$ cat src/rtl/vga_pattern_module_pkg.sv
// Shared constants for the VGA pattern generator: default widths,
// pattern mode encodings and the stock 640x480@60 timing set.
package vga_pattern_module_pkg;

  localparam int D_WIDTH_DEF = 8;
  localparam int P_WIDTH_DEF = 12;

  typedef enum logic [1:0] {
    MODE_SOLID = 2'd0,
    MODE_RECT  = 2'd1,
    MODE_BARS  = 2'd2,
    MODE_CHECK = 2'd3
  } mode_e;

  localparam int H_ACTIVE_DEF = 640;
  localparam int H_FP_DEF     = 16;
  localparam int H_SYNC_DEF   = 96;
  localparam int H_BP_DEF     = 48;
  localparam int V_ACTIVE_DEF = 480;
  localparam int V_FP_DEF     = 10;
  localparam int V_SYNC_DEF   = 2;
  localparam int V_BP_DEF     = 33;

  // Bars run white at the left down to black at the right.
  function automatic logic [2:0] bar_code(input logic [2:0] bar);
    return 3'd7 - bar;
  endfunction

endpackage

$ cat src/rtl/vga_pattern_module_if.sv
// Configuration inputs and VGA pin outputs of the pattern generator.
// Free-running raster: no valid/ready flow control on either side.
interface vga_pattern_module_if #(
  parameter int D_WIDTH = 8,
  parameter int P_WIDTH = 12
);
  logic [1:0]         MODE;
  logic [D_WIDTH-1:0] Red;
  logic [D_WIDTH-1:0] Green;
  logic [D_WIDTH-1:0] Blue;
  logic [P_WIDTH-1:0] RECT_X0;
  logic [P_WIDTH-1:0] RECT_X1;
  logic [P_WIDTH-1:0] RECT_Y0;
  logic [P_WIDTH-1:0] RECT_Y1;
  logic [D_WIDTH-1:0] VGA_R;
  logic [D_WIDTH-1:0] VGA_G;
  logic [D_WIDTH-1:0] VGA_B;
  logic               VGA_HS;
  logic               VGA_VS;
  logic               VGA_DE;
  logic               FRAME_START;
  logic [7:0]         FRAME_CNT;

  modport master (
    output MODE, Red, Green, Blue, RECT_X0, RECT_X1, RECT_Y0, RECT_Y1,
    input  VGA_R, VGA_G, VGA_B, VGA_HS, VGA_VS, VGA_DE, FRAME_START, FRAME_CNT
  );

  modport slave (
    input  MODE, Red, Green, Blue, RECT_X0, RECT_X1, RECT_Y0, RECT_Y1,
    output VGA_R, VGA_G, VGA_B, VGA_HS, VGA_VS, VGA_DE, FRAME_START, FRAME_CNT
  );
endinterface

$ cat src/rtl/vga_timing_gen.sv
// Raster counters with active/sync decode and the last-pixel-of-frame strobe.
// Decoded outputs are combinational from the counters (stage 0).
module vga_timing_gen #(
  parameter int P_WIDTH  = 12,
  parameter int H_ACTIVE = 640,
  parameter int H_FP     = 16,
  parameter int H_SYNC   = 96,
  parameter int H_BP     = 48,
  parameter int V_ACTIVE = 480,
  parameter int V_FP     = 10,
  parameter int V_SYNC   = 2,
  parameter int V_BP     = 33
) (
  input  logic               clk,
  input  logic               rst,
  output logic [P_WIDTH-1:0] h,
  output logic [P_WIDTH-1:0] v,
  output logic               active,
  output logic               hs_act,
  output logic               vs_act,
  output logic               frame_end
);

  localparam int H_TOTAL = H_ACTIVE + H_FP + H_SYNC + H_BP;
  localparam int V_TOTAL = V_ACTIVE + V_FP + V_SYNC + V_BP;

  localparam logic [P_WIDTH-1:0] H_LAST = P_WIDTH'(H_TOTAL - 1);
  localparam logic [P_WIDTH-1:0] V_LAST = P_WIDTH'(V_TOTAL - 1);
  localparam logic [P_WIDTH-1:0] H_ACT  = P_WIDTH'(H_ACTIVE);
  localparam logic [P_WIDTH-1:0] V_ACT  = P_WIDTH'(V_ACTIVE);
  localparam logic [P_WIDTH-1:0] HS_BEG = P_WIDTH'(H_ACTIVE + H_FP);
  localparam logic [P_WIDTH-1:0] HS_END = P_WIDTH'(H_ACTIVE + H_FP + H_SYNC);
  localparam logic [P_WIDTH-1:0] VS_BEG = P_WIDTH'(V_ACTIVE + V_FP);
  localparam logic [P_WIDTH-1:0] VS_END = P_WIDTH'(V_ACTIVE + V_FP + V_SYNC);

  always_ff @(posedge clk) begin
    if (rst) begin
      h <= '0;
      v <= '0;
    end else if (h == H_LAST) begin
      h <= '0;
      v <= (v == V_LAST) ? '0 : v + P_WIDTH'(1);
    end else begin
      h <= h + P_WIDTH'(1);
    end
  end

  assign active    = (h < H_ACT) && (v < V_ACT);
  assign hs_act    = (h >= HS_BEG) && (h < HS_END);
  assign vs_act    = (v >= VS_BEG) && (v < VS_END);
  assign frame_end = (h == H_LAST) && (v == V_LAST);

endmodule

$ cat src/rtl/vga_pattern_module.sv
// Parametrised VGA raster with four per-frame patterns. Config is shadowed
// at the frame boundary; every output passes through two register stages.
module vga_pattern_module
  import vga_pattern_module_pkg::*;
#(
  parameter int D_WIDTH    = D_WIDTH_DEF,
  parameter int P_WIDTH    = P_WIDTH_DEF,
  parameter int H_ACTIVE   = H_ACTIVE_DEF,
  parameter int H_FP       = H_FP_DEF,
  parameter int H_SYNC     = H_SYNC_DEF,
  parameter int H_BP       = H_BP_DEF,
  parameter int V_ACTIVE   = V_ACTIVE_DEF,
  parameter int V_FP       = V_FP_DEF,
  parameter int V_SYNC     = V_SYNC_DEF,
  parameter int V_BP       = V_BP_DEF,
  parameter bit HS_POL     = 1'b0,
  parameter bit VS_POL     = 1'b0,
  parameter int CHECK_LOG2 = 5
) (
  input  logic                 VGA_CLK,
  input  logic                 VGA_RST,
  vga_pattern_module_if.slave  bus
);

  localparam logic [P_WIDTH-1:0] BAR_W =
    P_WIDTH'((H_ACTIVE >= 8) ? (H_ACTIVE / 8) : 1);

  logic [P_WIDTH-1:0] h, v;
  logic               active, hs_act, vs_act, frame_end;

  vga_timing_gen #(
    .P_WIDTH (P_WIDTH),
    .H_ACTIVE(H_ACTIVE), .H_FP(H_FP), .H_SYNC(H_SYNC), .H_BP(H_BP),
    .V_ACTIVE(V_ACTIVE), .V_FP(V_FP), .V_SYNC(V_SYNC), .V_BP(V_BP)
  ) u_timing (
    .clk      (VGA_CLK),
    .rst      (VGA_RST),
    .h        (h),
    .v        (v),
    .active   (active),
    .hs_act   (hs_act),
    .vs_act   (vs_act),
    .frame_end(frame_end)
  );

  // Shadow config: captured on the last counter position of a frame so the
  // next frame sees one consistent set of values from its first pixel.
  mode_e              mode_s;
  logic [D_WIDTH-1:0] fg_r, fg_g, fg_b;
  logic [P_WIDTH-1:0] x0_s, x1_s, y0_s, y1_s;

  always_ff @(posedge VGA_CLK) begin
    if (VGA_RST || frame_end) begin
      mode_s <= mode_e'(bus.MODE);
      fg_r   <= bus.Red;
      fg_g   <= bus.Green;
      fg_b   <= bus.Blue;
      x0_s   <= bus.RECT_X0;
      x1_s   <= bus.RECT_X1;
      y0_s   <= bus.RECT_Y0;
      y1_s   <= bus.RECT_Y1;
    end
  end

  logic [P_WIDTH-1:0] bar_idx;
  logic [2:0]         bar, code;
  logic               fg_on;
  logic [D_WIDTH-1:0] pr, pg, pb;

  always_comb begin
    bar_idx = h / BAR_W;
    bar     = (bar_idx > P_WIDTH'(7)) ? 3'd7 : bar_idx[2:0];
    code    = bar_code(bar);
    fg_on   = 1'b0;
    pr      = '0;
    pg      = '0;
    pb      = '0;
    unique case (mode_s)
      MODE_SOLID: fg_on = 1'b1;
      MODE_RECT:  fg_on = (h >= x0_s) && (h < x1_s) && (v >= y0_s) && (v < y1_s);
      MODE_BARS: begin
        pr = code[2] ? '1 : '0;
        pg = code[1] ? '1 : '0;
        pb = code[0] ? '1 : '0;
      end
      MODE_CHECK: fg_on = (h[CHECK_LOG2] ^ v[CHECK_LOG2]) == 1'b0;
    endcase
    if (fg_on) begin
      pr = fg_r;
      pg = fg_g;
      pb = fg_b;
    end
  end

  // Stage 1: decode and colour, blanked outside active video.
  logic               de1, hs1, vs1, fs1;
  logic [D_WIDTH-1:0] r1, g1, b1;
  logic               seen_first;

  always_ff @(posedge VGA_CLK) begin
    if (VGA_RST) begin
      de1 <= 1'b0;
      hs1 <= 1'b0;
      vs1 <= 1'b0;
      fs1 <= 1'b0;
      r1  <= '0;
      g1  <= '0;
      b1  <= '0;
    end else begin
      de1 <= active;
      hs1 <= hs_act;
      vs1 <= vs_act;
      fs1 <= (h == '0) && (v == '0);
      r1  <= active ? pr : '0;
      g1  <= active ? pg : '0;
      b1  <= active ? pb : '0;
    end
  end

  // Stage 2: pin registers. The frame counter skips the first FRAME_START
  // after reset so it counts completed frames.
  always_ff @(posedge VGA_CLK) begin
    if (VGA_RST) begin
      bus.VGA_DE      <= 1'b0;
      bus.VGA_HS      <= ~HS_POL;
      bus.VGA_VS      <= ~VS_POL;
      bus.FRAME_START <= 1'b0;
      bus.VGA_R       <= '0;
      bus.VGA_G       <= '0;
      bus.VGA_B       <= '0;
      bus.FRAME_CNT   <= 8'd0;
      seen_first      <= 1'b0;
    end else begin
      bus.VGA_DE      <= de1;
      bus.VGA_HS      <= hs1 ? HS_POL : ~HS_POL;
      bus.VGA_VS      <= vs1 ? VS_POL : ~VS_POL;
      bus.FRAME_START <= fs1;
      bus.VGA_R       <= r1;
      bus.VGA_G       <= g1;
      bus.VGA_B       <= b1;
      if (fs1) begin
        if (seen_first) bus.FRAME_CNT <= bus.FRAME_CNT + 8'd1;
        seen_first <= 1'b1;
      end
    end
  end

endmodule

$ cat src/flat_wrapper.sv
// flat-port wrapper written by rule: the top's interface ports become plain ports
module vga_pattern_module_flat import vga_pattern_module_pkg::*;
#(
  parameter int D_WIDTH    = D_WIDTH_DEF,
  parameter int P_WIDTH    = P_WIDTH_DEF,
  parameter int H_ACTIVE   = H_ACTIVE_DEF,
  parameter int H_FP       = H_FP_DEF,
  parameter int H_SYNC     = H_SYNC_DEF,
  parameter int H_BP       = H_BP_DEF,
  parameter int V_ACTIVE   = V_ACTIVE_DEF,
  parameter int V_FP       = V_FP_DEF,
  parameter int V_SYNC     = V_SYNC_DEF,
  parameter int V_BP       = V_BP_DEF,
  parameter bit HS_POL     = 1'b0,
  parameter bit VS_POL     = 1'b0,
  parameter int CHECK_LOG2 = 5
)
  (VGA_CLK, VGA_RST, bus_MODE, bus_Red, bus_Green, bus_Blue, bus_RECT_X0, bus_RECT_X1, bus_RECT_Y0, bus_RECT_Y1, bus_VGA_R, bus_VGA_G, bus_VGA_B, bus_VGA_HS, bus_VGA_VS, bus_VGA_DE, bus_FRAME_START, bus_FRAME_CNT);
  vga_pattern_module_if #(.D_WIDTH(D_WIDTH), .P_WIDTH(P_WIDTH)) bus_i ();
  input  logic VGA_CLK;
  input  logic VGA_RST;
  input wire logic [$bits(bus_i.MODE)-1:0] bus_MODE;
  input wire logic [$bits(bus_i.Red)-1:0] bus_Red;
  input wire logic [$bits(bus_i.Green)-1:0] bus_Green;
  input wire logic [$bits(bus_i.Blue)-1:0] bus_Blue;
  input wire logic [$bits(bus_i.RECT_X0)-1:0] bus_RECT_X0;
  input wire logic [$bits(bus_i.RECT_X1)-1:0] bus_RECT_X1;
  input wire logic [$bits(bus_i.RECT_Y0)-1:0] bus_RECT_Y0;
  input wire logic [$bits(bus_i.RECT_Y1)-1:0] bus_RECT_Y1;
  output wire logic [$bits(bus_i.VGA_R)-1:0] bus_VGA_R;
  output wire logic [$bits(bus_i.VGA_G)-1:0] bus_VGA_G;
  output wire logic [$bits(bus_i.VGA_B)-1:0] bus_VGA_B;
  output wire logic [$bits(bus_i.VGA_HS)-1:0] bus_VGA_HS;
  output wire logic [$bits(bus_i.VGA_VS)-1:0] bus_VGA_VS;
  output wire logic [$bits(bus_i.VGA_DE)-1:0] bus_VGA_DE;
  output wire logic [$bits(bus_i.FRAME_START)-1:0] bus_FRAME_START;
  output wire logic [$bits(bus_i.FRAME_CNT)-1:0] bus_FRAME_CNT;
  assign bus_i.MODE = bus_MODE;
  assign bus_i.Red = bus_Red;
  assign bus_i.Green = bus_Green;
  assign bus_i.Blue = bus_Blue;
  assign bus_i.RECT_X0 = bus_RECT_X0;
  assign bus_i.RECT_X1 = bus_RECT_X1;
  assign bus_i.RECT_Y0 = bus_RECT_Y0;
  assign bus_i.RECT_Y1 = bus_RECT_Y1;
  assign bus_VGA_R = bus_i.VGA_R;
  assign bus_VGA_G = bus_i.VGA_G;
  assign bus_VGA_B = bus_i.VGA_B;
  assign bus_VGA_HS = bus_i.VGA_HS;
  assign bus_VGA_VS = bus_i.VGA_VS;
  assign bus_VGA_DE = bus_i.VGA_DE;
  assign bus_FRAME_START = bus_i.FRAME_START;
  assign bus_FRAME_CNT = bus_i.FRAME_CNT;
  vga_pattern_module #(.D_WIDTH(D_WIDTH), .P_WIDTH(P_WIDTH), .H_ACTIVE(H_ACTIVE), .H_FP(H_FP), .H_SYNC(H_SYNC), .H_BP(H_BP), .V_ACTIVE(V_ACTIVE), .V_FP(V_FP), .V_SYNC(V_SYNC), .V_BP(V_BP), .HS_POL(HS_POL), .VS_POL(VS_POL), .CHECK_LOG2(CHECK_LOG2)) u_core (.VGA_CLK(VGA_CLK), .VGA_RST(VGA_RST), .bus(bus_i));
endmodule
$ cat config.mk
export PLATFORM = asap7
export DESIGN_NAME = vga_pattern_module_flat
export DESIGN_NICKNAME = d
export VERILOG_FILES = /design/src/rtl/vga_pattern_module_pkg.sv /design/src/rtl/vga_pattern_module_if.sv /design/src/rtl/vga_timing_gen.sv /design/src/rtl/vga_pattern_module.sv /design/src/flat_wrapper.sv
export SDC_FILE = /design/constraint.sdc
export NUM_CORES = 1
export LEC_CHECK = 0
export ABC_AREA = 1
export BUFFER_PORTS_ARGS = -buffer_cell BUFx2_ASAP7_75t_R
export CORE_MARGIN = 1.5
export CORE_UTILIZATION = 60
export CORNER = TC
export CTS_BUF_LIST = BUFx2_ASAP7_75t_R BUFx4_ASAP7_75t_R BUFx8_ASAP7_75t_R
export CTS_CLUSTER_SIZE = 40
export DETAILED_ROUTE_END_ITERATION = 16
export PLACE_DENSITY = 0.88
export RECOVER_POWER = 50
export SYNTH_ARGS = -nofsm -noshare
export SYNTH_HDL_FRONTEND = slang
export SYNTH_SLANG_ARGS = --single-unit
export TNS_END_PERCENT = 5
$ cat constraint.sdc
# times in ps, capacitances in fF
create_clock -name VGA_CLK -period 1080 [get_ports VGA_CLK]
set_input_delay 108 -clock VGA_CLK [delete_from_list [all_inputs] [get_ports VGA_CLK]]
set_output_delay 108 -clock VGA_CLK [all_outputs]
set_load 2 [all_outputs]
==> results of run 1 <==
-- synthesized netlist by cell type (all sizes together) --
master    n  area (um2)
DFFHQN  163        47.5
INV     152        6.82
AND3    100        8.75
AO21     95        8.31
NOR2     74        6.47
BUF      47        3.98
AOI21    44        5.13
NAND2    36        3.44
NAND3    30        4.81
OAI21    23        2.68
AO22     13        1.71
AND2     12        1.11
MAJ      11        1.44
OA21     11        1.12
AOI22     8        1.17
AND5      7       0.816
OR3       7       0.612
AND4      5       0.510
OA211     5       0.583
XOR2      5       0.802
AOI211    4       0.700
NOR3      4       0.642
XNOR2     4       0.642
AO221     3       0.437
OR2       3       0.262
OR4       2       0.204
-- worst max path at each step --
stage,from,end,slack (ps),cells after the start
after floorplan,u_core.u_timing.h[9],u_core.b1[7],672,14
after global placement,VGA_RST,u_core.u_timing.v[2],465,7
after detailed placement,VGA_RST,u_core.u_timing.v[2],458,7
after CTS,u_core.u_timing.h[1],u_core.fg_g[6],462,9
after global routing,u_core.u_timing.h[1],u_core.y0_s[8],284,9
final,u_core.u_timing.h[1],u_core.fg_b[2],315,9
-- per-layer routing --
layer	share of wire, %	vias to the layer above	GRT usage (%)
M7	0	-	0
M6	0	0	0
M5	4.3	0	3.07
M4	9.7	71	2.79
M3	46	420	16.6
M2	39	3799	19.5
M1	-	3021	-
-- critical path, stage by stage, from the launching register on --
cell	delay, ps
DFFHQNx1_ASAP7_75t_R	74
NOR2x1_ASAP7_75t_R	34
AND3x1_ASAP7_75t_R	47
AND2x2_ASAP7_75t_R	30
AND4x1_ASAP7_75t_R	43
NOR2x1_ASAP7_75t_R	43
INVx1_ASAP7_75t_R	216
AND2x4_ASAP7_75t_R	71
INVx2_ASAP7_75t_R	86
AO21x1_ASAP7_75t_R	50
-- cell families (layout without fill, tap and decap cells) --
group,Yosys count,after routing,synth area share (%)
flip-flops,163,163,42.9
buffers and inverters,199,300,9.76
adder cells (fa/ha/maj),11,11,1.30
AO/OA/AOI/OAI,206,206,19.7
XOR/XNOR,9,9,1.30
AND/OR/NAND/NOR,280,280,25.0
-- layout make-up --
class	count	area, um2
flip-flops and latches	163	47.5
clock buffers	17	2.90
inverters	152	6.81
well taps	98	2.86
multi-input cells	506	52.4
repair buffers	116	8.51
fillers	896	54.9
clock inverters	15	3.41
-- state kept, by name, summed over array words and instances (netlist names), 12 cells and up --
register / count
u_core.x1_s: 12
u_core.u_timing.v: 12
u_core.y1_s: 12
u_core.y0_s: 12
u_core.x0_s: 12
u_core.u_timing.h: 12
-- stage by stage --
step,power [mW],util [%],hold slack (ps),worst slack (ps)
after floorplan,0.268,-,48.9,672
after global placement,0.278,65.9,49.1,465
after detailed placement,0.279,65.9,49.2,458
after CTS,0.416,69.4,44.4,462
after global routing,0.426,69.4,41.2,284
final,0.416,69.4,45.4,315
-- power groups by stage --
stage               clock network (mW)  logic [mW]  registers, mW
finish                           0.143      0.0635          0.209
floorplan                            0      0.0527          0.215
CTS                              0.143      0.0636          0.210
global placement                     0      0.0623          0.216
global route                     0.149      0.0669          0.210
detailed placement                   0      0.0632          0.216
==> run summary, run 1 <==
In this run the critical register-to-register path is launched from u_core.u_timing.h[1]. Setup repair after global routing left no endpoint under its margin. Measured along the x axis, the die boundary spans 16.6 um. Dividing the synthesized area by the synthesized cell count gives 0.128 um2.

Dividing total power by cell area gives a power density of 3340 nW/um2. In the layout the commonest cells are DFFHQNx1_ASAP7_75t_R (163), INVx1_ASAP7_75t_R (147), BUFx2_ASAP7_75t_R (112), AND3x1_ASAP7_75t_R (100), AO21x1_ASAP7_75t_R (94). The total count of max-transition violations in the final report is 70, and the number of nets with antenna violations after routing is 0. After clock tree synthesis, the flow added hold-fix buffers numbering 0. The routed design could run at a clock period as short as 765 ps. The final worst clock skew is 5.93 ps. For the pin with the worst max-slew slack, the measured transition is 463 ps. IR analysis of the VDD net gives a maximum drop of 1400 uV. The average detailed-routed wire length per instance is 1.83 um, and the synthesized cell area is 111 um2.

The die covers 275 um2. The number of buffer cells added on primary ports is 111, and the share of post-route cells with drive strength above 1 is 21.7%. CTS built an H-tree with a depth of 4. In this run the deepest clock path goes through 2 buffers. Total setup buffers inserted after CTS: 0. The logs give 906 um for the detailed-routed wire length on M3 and 0 for the number of DRC violations after detailed routing.

The worst register-to-register path ends at u_core.fg_b[2]. The number of flip-flops and latches in the synthesized netlist works out to 163. The number of nets handed over by synthesis was 944. The setup check on the worst reg-to-reg path leaves a slack of 315 ps. The kind of path behind the tightest hold check is register to register. The antenna diode count was 0; the part of the cycle the worst path needs was 70.9%.

The run gives 1460 um as the detailed placer's ending HPWL. The final reports fail on capacitance limit, slew limit. For the total of max-cap violations, the log shows 1.

Summed over all cells, the static leakage comes to 106 nW. Compared with the post-synthesis result, the final layout area differs by 12.4%. After routing, the total negative slack on setup checks comes to 0 ps. The clock transition at the register clock pins on the worst setup and hold paths after CTS was 20 ps; the number of distinct library cells after synthesis was 34. For this block, the via count after detailed routing is 7,311.

The tools report the cell at the root of the clock tree as BUFx4_ASAP7_75t_R. Combinational share of power: 15.3%. Leaving out fill and tap cells, the most frequent cell in the layout is DFFHQNx1_ASAP7_75t_R. The net load switching power came out at 123 uW. The clock network accounts for 34.4% of the total power.

The category of the worst setup path launch point is a register. For the total global routing track utilization, the log shows 8.61%. Once the clock tree was built, the resizer swapped 0 gates to a different size.

Excluding fillers, the count of instances in the completed layout stands at 1,067. For the final design area excluding fillers, the log shows 124 um2. Critical-path maximum fanout: 69. The initialized floorplan defines 49 standard-cell rows. After the first detailed-routing iteration, the DRC count stood at 129. Net switching is 29.7% of the power. The die extent in y is 16.6 um. The number of hold violations in the final report came out at 0. The global route total overflow is 0. The logs give 61.7% for the initial core utilization and 292 uW for the internal power.

The setup path with the least slack is of type register to register. The boundary pin count came out at 112. After technology mapping, the gate count stands at 868.

The path with the worst hold slack has its endpoint at u_core.bus.VGA_R[1]. For the worst setup path, the data required time is 1153 ps. Setup violations remaining at the end of the flow were counted as 0. For the total iterations of the first detailed-routing run, the log shows 4.

In this run the tightest slew margin relative to its limit is -44.7%. Once placement completed, the tool counted placed cells totaling 1,035. TritonCTS built the clock tree. The number of clock buffers inserted by TritonCTS is 17, and the pin count of the biggest net entering global routing is 70. Timing would allow up to 1.31 GHz.

STA classifies the critical path endpoint as a register. At the end of the flow, the number of nets in the layout was 1,032. Via density per instance: 6.85. The number of global-route vias before repair is 6,710, and the clock insertion delay at the later pin of the skew report is 81 ps. In this run the standard cell core region covers 179 um2.

Worst hold path cell count: 1. Data arrives at the worst endpoint at 839 ps. Measured in cells, the most critical reg-to-reg path has a length of 9.

At the end of routability-driven placement, the weighted congestion stood at 0.542. The count of yosys warnings during synthesis was 1; the total clock sinks was 163. In the detailed route, the total length drawn on M4 is 190 um. The proportion of power drawn by flip-flops and latches is 50.4%, and the sequential element share of the synthesized area is 42.9%. Wires add up to 1950 um. The tools report the placed instance area as 118 um2. The run finished, with violations left. The first global-routing pass estimated 3160 um of wire. The worst hold path begins at u_core.r1[1]. In the final routing, the length of wire on M2 measures 770 um.
(Power assumes the default switching activity.)
==> run 2: changes to the inputs <==
- clock period: 1080 -> 730 ps (I/O delays scaled with it)
==> run 2 against run 1 <==
Clock power grew 53%. First-iteration DRC count grew 14%. Die area is the same. The run now ends clean. Critical path type unchanged. Wire length grew 2.3%.
==> run summary, run 2 (same netlist as run 1, synthesis figures left out) <==
Global routing used 16.8% of the available M3 tracks. 112 I/O pins were placed. The number of global-route vias before repair is 6,612, and the number of clock buffers inserted by TritonCTS is 17. The tools report the core area as 179 um2.

The tools report the total count of max-transition violations in the final report as 0. The post-route netlist has 22.0% of its cells at a drive strength greater than 1. The library cells used most frequently in the layout, excluding fill and tap cells, are DFFHQNx1_ASAP7_75t_R (163), INVx1_ASAP7_75t_R (145), BUFx2_ASAP7_75t_R (112), AND3x1_ASAP7_75t_R (100), AO21x1_ASAP7_75t_R (94).

The total iterations of the first detailed-routing run was 4. Clock-pin slew was measured on the worst setup and hold paths at 21 ps. The tools report the final non-filler cell total as 1,068.

The antenna diode count is 0. The worst setup path is of the register to register kind. The tools report the number of hold violations in the final report as 0.

M2 is the most crowded layer. In the global route stage, M4 resource usage came out at 3.45%. The root buffer cell chosen for the clock tree is BUFx4_ASAP7_75t_R.

The part of the cycle the worst path needs works out to 74.3%. The type of element capturing the critical path is a register. At the worst endpoint, the required time is 803 ps.

Setup violations remaining at the end of the flow were counted as 0. The later pin in the worst-skew pair is clocked with a latency of 82 ps. The worst setup path is launched from a register. After detailed routing, the number of vias per cell comes to 6.85. No sink is reached through more buffers than the 2 on the longest clock path. The final weighted congestion of routability-driven global placement was 0.545. Die extent in y: 16.6 um.

The signal on the critical path passes through NOR2x1 > AND3x1 > AND2x2 > AND4x1 > NOR2x1 > INVx2 > AND2x2 > INVx2 > AO21x1. The run gives 6.29 ps as the final worst clock skew. Detailed placement ended at an HPWL of 1480 um.

The cell count after placement was 1,036; the maximum achievable frequency was 1.84 GHz. The power density over cell area was 4970 nW/um2; the total clock sinks was 163. The largest single stage delay on the critical path is 102 ps. Global routing consumed, on the M2 layer, 20.0% of the routing resources. Most common library cell in the layout ignoring fill and taps: DFFHQNx1_ASAP7_75t_R. The number of buffer cells added on primary ports works out to 111.

The number of H-tree branching levels is 4. For the cts-stage hold buffer count, the log shows 0. The via count of the routed design is 7,315, and the area added between synthesis and finish is 13.0%. The initial core utilization is 61.7%, and the global-route wire length before repair is 3230 um. The transition time at the pin with the least slew margin works out to 256 ps. Summing all flip-flop and latch instances after layout gives 47.5 um2. The maximum vdd ir drop was 2000 uV; the total wirelength of the detailed-routed design was 2000 um. The slowest stage of the critical path belongs to the cell INVx2_ASAP7_75t_R. Of all nets on the critical path, the largest fanout is 69.

The routed design could run at a clock period as short as 543 ps. The worst pin sits at a relative slew slack of 19.9%. The min-delay analysis places its worst path in the category input pin to register. The kind of cell with the highest combined delay along the critical path is simple AND/OR/NAND/NOR gates. The average detailed-routed wire length per instance came out at 1.87 um. The total of max-cap violations was 0; the x dimension of the die was 16.6 um.

After the first detailed-routing iteration, the DRC count stood at 147. After filler insertion, the fill cell instance count of the layout stands at 918. The run finished with clean final reports.

The logs give 0 for the number of DRC violations after detailed routing and 0 for the number of nets with antenna violations after routing. The number of setup buffers added after CTS is 0. The global route total overflow is 0, and the number of standard-cell rows in the floorplan is 49. The total global routing track utilization was 8.78%. The number of buffers and inverters on the critical path is 2. The tools report the die area as 275 um2. STA puts the critical path data arrival time at 616 ps.

The run gives 70 as the pin count of the biggest net entering global routing. TritonCTS built the clock tree. The setup TNS is 0 ps, and the number of nets in the finished design is 1,033.

The number of gates resized after CTS was 0. Setup repair after global routing left no endpoint under its margin. The total leakage power was 107 nW. Summing all multi-input logic gate instances after layout gives 52.3 um2.
-- run 2: cell count changes in the layout (fill, tap and decap cells not counted) --
cell / change
CKINVDCx6p67_ASAP7_75t_R: +2
INVx4_ASAP7_75t_R: -1
INVx2_ASAP7_75t_R: +1
INVx8_ASAP7_75t_R: -1
BUFx3_ASAP7_75t_R: +1
AND2x4_ASAP7_75t_R: -1
CKINVDCx9p33_ASAP7_75t_R: +1
CKINVDCx5p33_ASAP7_75t_R: -3
CKINVDCx10_ASAP7_75t_R: +1
INVx1_ASAP7_75t_R: -2
INVx3_ASAP7_75t_R: +1
CKINVDCx8_ASAP7_75t_R: +1
AND2x2_ASAP7_75t_R: +1
-- run 2: worst paths after layout --
path                             start                   to  slack [ps]  depth (start not counted)
setup / recovery  u_core.u_timing.h[1]       u_core.fg_b[5]         187                          9
hold / removal          bus_RECT_Y1[0]       u_core.y1_s[0]          10                          2
setup reg to reg  u_core.u_timing.h[1]       u_core.fg_b[5]         187                          9
hold reg to reg           u_core.r1[3]  u_core.bus.VGA_R[3]          44                          1
-- run 2: per-layer routing --
metal	wire, um	part of all wire [%]
M7	0	0
M6	0	0
M5	75	3.8
M4	189	9.5
M3	942	47
M2	788	39
-- run 2: stage by stage --
step                      worst slack, ps  hold slack [ps]  cell area [um2]  util (%)  total power [mW]
after floorplan                       322             48.9              111         -             0.396
after global placement                253             48.9              118      65.9             0.411
after detailed placement              240             49.2              118      65.9             0.413
after CTS                             233             8.30              125      69.8             0.624
after global routing                  174             5.09              125      69.7             0.638
final                                 187             9.98              125      69.7             0.622
-- run 2: report_power, final --
group,internal [mW],switching [mW]
registers,0.297,0.0123
clock network,0.0948,0.124
logic,0.0425,0.0509
total,0.434,0.188
-- run 2: layout make-up --
class / instances / share of cell area [%]
clock buffer: 17 / 2.32
clock inverter: 15 / 3.21
inverter: 152 / 5.47
multi-input combinational: 506 / 41.8
sequential: 163 / 38.0
tap: 98 / 2.29
timing repair buffer: 117 / 6.88
==> run 3: changes to the inputs <==
- CORE_UTILIZATION: 60 -> 54
- PLACE_DENSITY: 0.88 -> 0.84
- clock period: 730 -> 470 ps (I/O delays scaled with it)
==> run 3 against run 2 <==
Sequential share of layout area decreased by 1.6 points. Non-clock buffer count increased by 92. Wire length increased by 4.7%. Die area increased by 9.1%. First-iteration DRC count increased by 38%. Hold slack got worse by 6.3 ps. Via count increased by 6.3%. Total power increased by 54%. Critical path depth increased by 4. Global-route usage decreased by 0.39 points. Combinational power increased by 69%. Worst setup slack got worse by 170 ps. Largest cell class unchanged.
==> run summary, run 3 (same netlist as run 1, synthesis figures left out) <==
For the internal power, the log shows 694 uW. Routability-driven placement finished with a final weighted congestion of 0.581. The number of global-route vias before repair is 7,198, and the via count of the routed design is 7,777.

The tools report the placed instance area as 119 um2. X dimension of the die: 17.3 um. The run gives 4 as the total iterations of the first detailed-routing run. The path class of the tightest hold or removal check is input pin to register.

For this configuration, the core starts out at a cell density of 55.3%. The clock passes through at most 2 buffers. The first global-routing pass estimated 3360 um of wire. The die is 17.3 um tall. In this run the number of H-tree levels came out at 4. Leaving out fill and tap cells, the most frequent cell in the layout is BUFx2_ASAP7_75t_R. The run gives 8.63 ps as the final worst clock skew. In this run the tightest slew margin relative to its limit is 46.0%.

The tool flagged a number of max-cap violations equal to 0. Dividing total power by cell area gives a power density of 7330 nW/um2. The run gives 3.71 ps as the worst hold slack.

The tools report the critical path required time as 534 ps. The clock network burns 33.2% of the power. Clock tree synthesis selected as its root buffer the cell BUFx4_ASAP7_75t_R. The worst hold path was traced through 3 stages. Setup repair after global routing left no endpoint under its margin. The combinational share of power came out at 16.5%. The part of the cycle the worst path needs was 95.9%; the core area was 200 um2. Setup total negative slack on the finished layout was measured at 0 ps. The worst register-to-register path begins at u_core.u_timing.h[10].

Net switching is 27.6% of the power. Leaving out fill and tap cells, the most frequent cells in the layout are BUFx2_ASAP7_75t_R (194), DFFHQNx1_ASAP7_75t_R (160), INVx1_ASAP7_75t_R (146), AND3x1_ASAP7_75t_R (100), AO21x1_ASAP7_75t_R (94). The net load switching power is 264 uW, and the detailed placer's ending HPWL is 1530 um. For this run, the share of the core covered by cells in the final layout is 65.3%. The tools report the total count of max-transition violations in the final report as 0.

Dividing the detail-routed wire length by the instance count gives 1.79 um. TritonCTS built the clock tree. Global routing used 8.39% of the available tracks across all layers. The worst register-to-register path has a depth of 13. STA classifies the critical path startpoint as a register. After the first detailed-routing iteration, the DRC count stood at 203.

For the worst-skew pair, the clock arrives at the later sink with an insertion delay of 83 ps. The antenna diode count is 0, and the final design area excluding fillers is 131 um2. Entering global routing, the biggest net connects 69 pins. The transition time at the pin with the least slew margin came out at 173 ps. Boundary pin count: 112.

The floorplan step defined a die boundary enclosing 300 um2. Critical-path maximum fanout: 9. Setup violations remaining at the end of the flow were counted as 0.

From synthesis to final layout, the design area changed by 18.0%. Dividing the detail-routed via count by the number of cells gives 6.67. The clock transition at the register clock pins on the worst setup and hold paths after CTS works out to 19 ps. The tools report the setup slack of the worst register-to-register path as 19 ps. In this run the static leakage power is 114 nW. The number of DRC violations after detailed routing is 0, and the number of buffer cells added on primary ports is 111. The tools report the maximum vdd ir drop as 2790 uV.

The logs give 0 for the number of hold violations in the final report and 17 for the number of clock buffers inserted by TritonCTS. Hold path startpoint: bus_Blue[4]. For the worst setup path, the data arrival time is 515 ps.

The clock drives 163 sinks. Of the cells placed in the final design, the portion with a size suffix greater than 1 is 28.9%. The capture point of the worst reg-to-reg path is u_core.b1[1]. The finished layout holds 1,166 standard cells, fillers aside. The number of standard-cell rows in the floorplan was 52. For the proportion of power drawn by flip-flops and latches, the log shows 50.3%.

The critical path in this run is classified as register to register. At the end of the flow, the number of nets in the layout was 1,125. The type of element capturing the critical path was a register. Once detail routing completed, the nets flagged for antenna violations numbered 0. Timing would allow up to 2.22 GHz. After global routing the overflow that remains totals 0. Destination of the worst hold path: u_core.fg_b[4]. The total wirelength of the detailed-routed design came out at 2090 um. The run finished with clean final reports. The clock period could shrink to 451 ps. The tools report the cell count after placement as 1,052.
run 3: final cells by class:
type	instances	area, um2
multi-input cells	506	52.4
repair buffers	209	15.6
clock inverters	11	1.75
flip-flops and latches	163	47.6
well taps	104	3.03
clock buffers	21	3.50
inverters	152	6.82
fillers	963	69.5
run 3: critical path: stages, from the launching register on:
cell	delay (ps)
DFFHQNx2_ASAP7_75t_R	84
INVx2_ASAP7_75t_R	27
OAI21x1_ASAP7_75t_R	26
NAND3x1_ASAP7_75t_R	28
OAI21x1_ASAP7_75t_R	26
AOI21x1_ASAP7_75t_R	29
AOI21x1_ASAP7_75t_R	27
XOR2x2_ASAP7_75t_R	48
AOI21x1_ASAP7_75t_R	13
OAI21x1_ASAP7_75t_R	22
OAI21x1_ASAP7_75t_R	24
AOI21x1_ASAP7_75t_R	18
OAI21x1_ASAP7_75t_R	35
AOI21x1_ASAP7_75t_R	21
run 3: metal layers:
metal  track usage, %  wire length [um]  part of all wire, %
M2               18.9               848                   41
M3               16.9              1000                   48
M4               2.64               168                  8.0
M5               2.44                71                  3.4
M6                  0                 0                    0
M7                  0                 0                    0
run 3: worst max path at each step:
stage | startpoint | end | slack [ps]
4_1_cts | u_core.u_timing.h[9] | u_core.b1[1] | 11
6_report | u_core.u_timing.h[10] | u_core.b1[1] | 19
3_5_place_dp | u_core.u_timing.h[9] | u_core.b1[1] | 2
5_1_grt | u_core.u_timing.h[11] | u_core.b1[1] | 2
3_3_place_gp | u_core.u_timing.h[9] | u_core.b1[2] | 13
2_1_floorplan | u_core.u_timing.h[9] | u_core.b1[7] | 62
run 3: power groups by stage:
stage | Clock, mW | Combinational, mW | Sequential, mW
floorplan | 0 | 0.121 | 0.494
global placement | 0 | 0.145 | 0.496
detailed placement | 0 | 0.147 | 0.496
CTS | 0.319 | 0.157 | 0.482
global route | 0.333 | 0.167 | 0.483
finish | 0.318 | 0.158 | 0.481
run 3: repair_timing:
item | CTS | global route
setup buffers | 0 | 3
gates resized for setup | 1 | 3
setup endpoints to repair | 8 | 8
hold buffers | 65 | 14
endpoints found under the hold margin | 65 | 14
run 3: per-stage QoR:
step	setup slack, ps	power, mW
detailed placement	1.96	0.644
finish	19.2	0.958
global route	1.97	0.982
CTS	11.0	0.958
global placement	13.0	0.641
floorplan	61.6	0.615
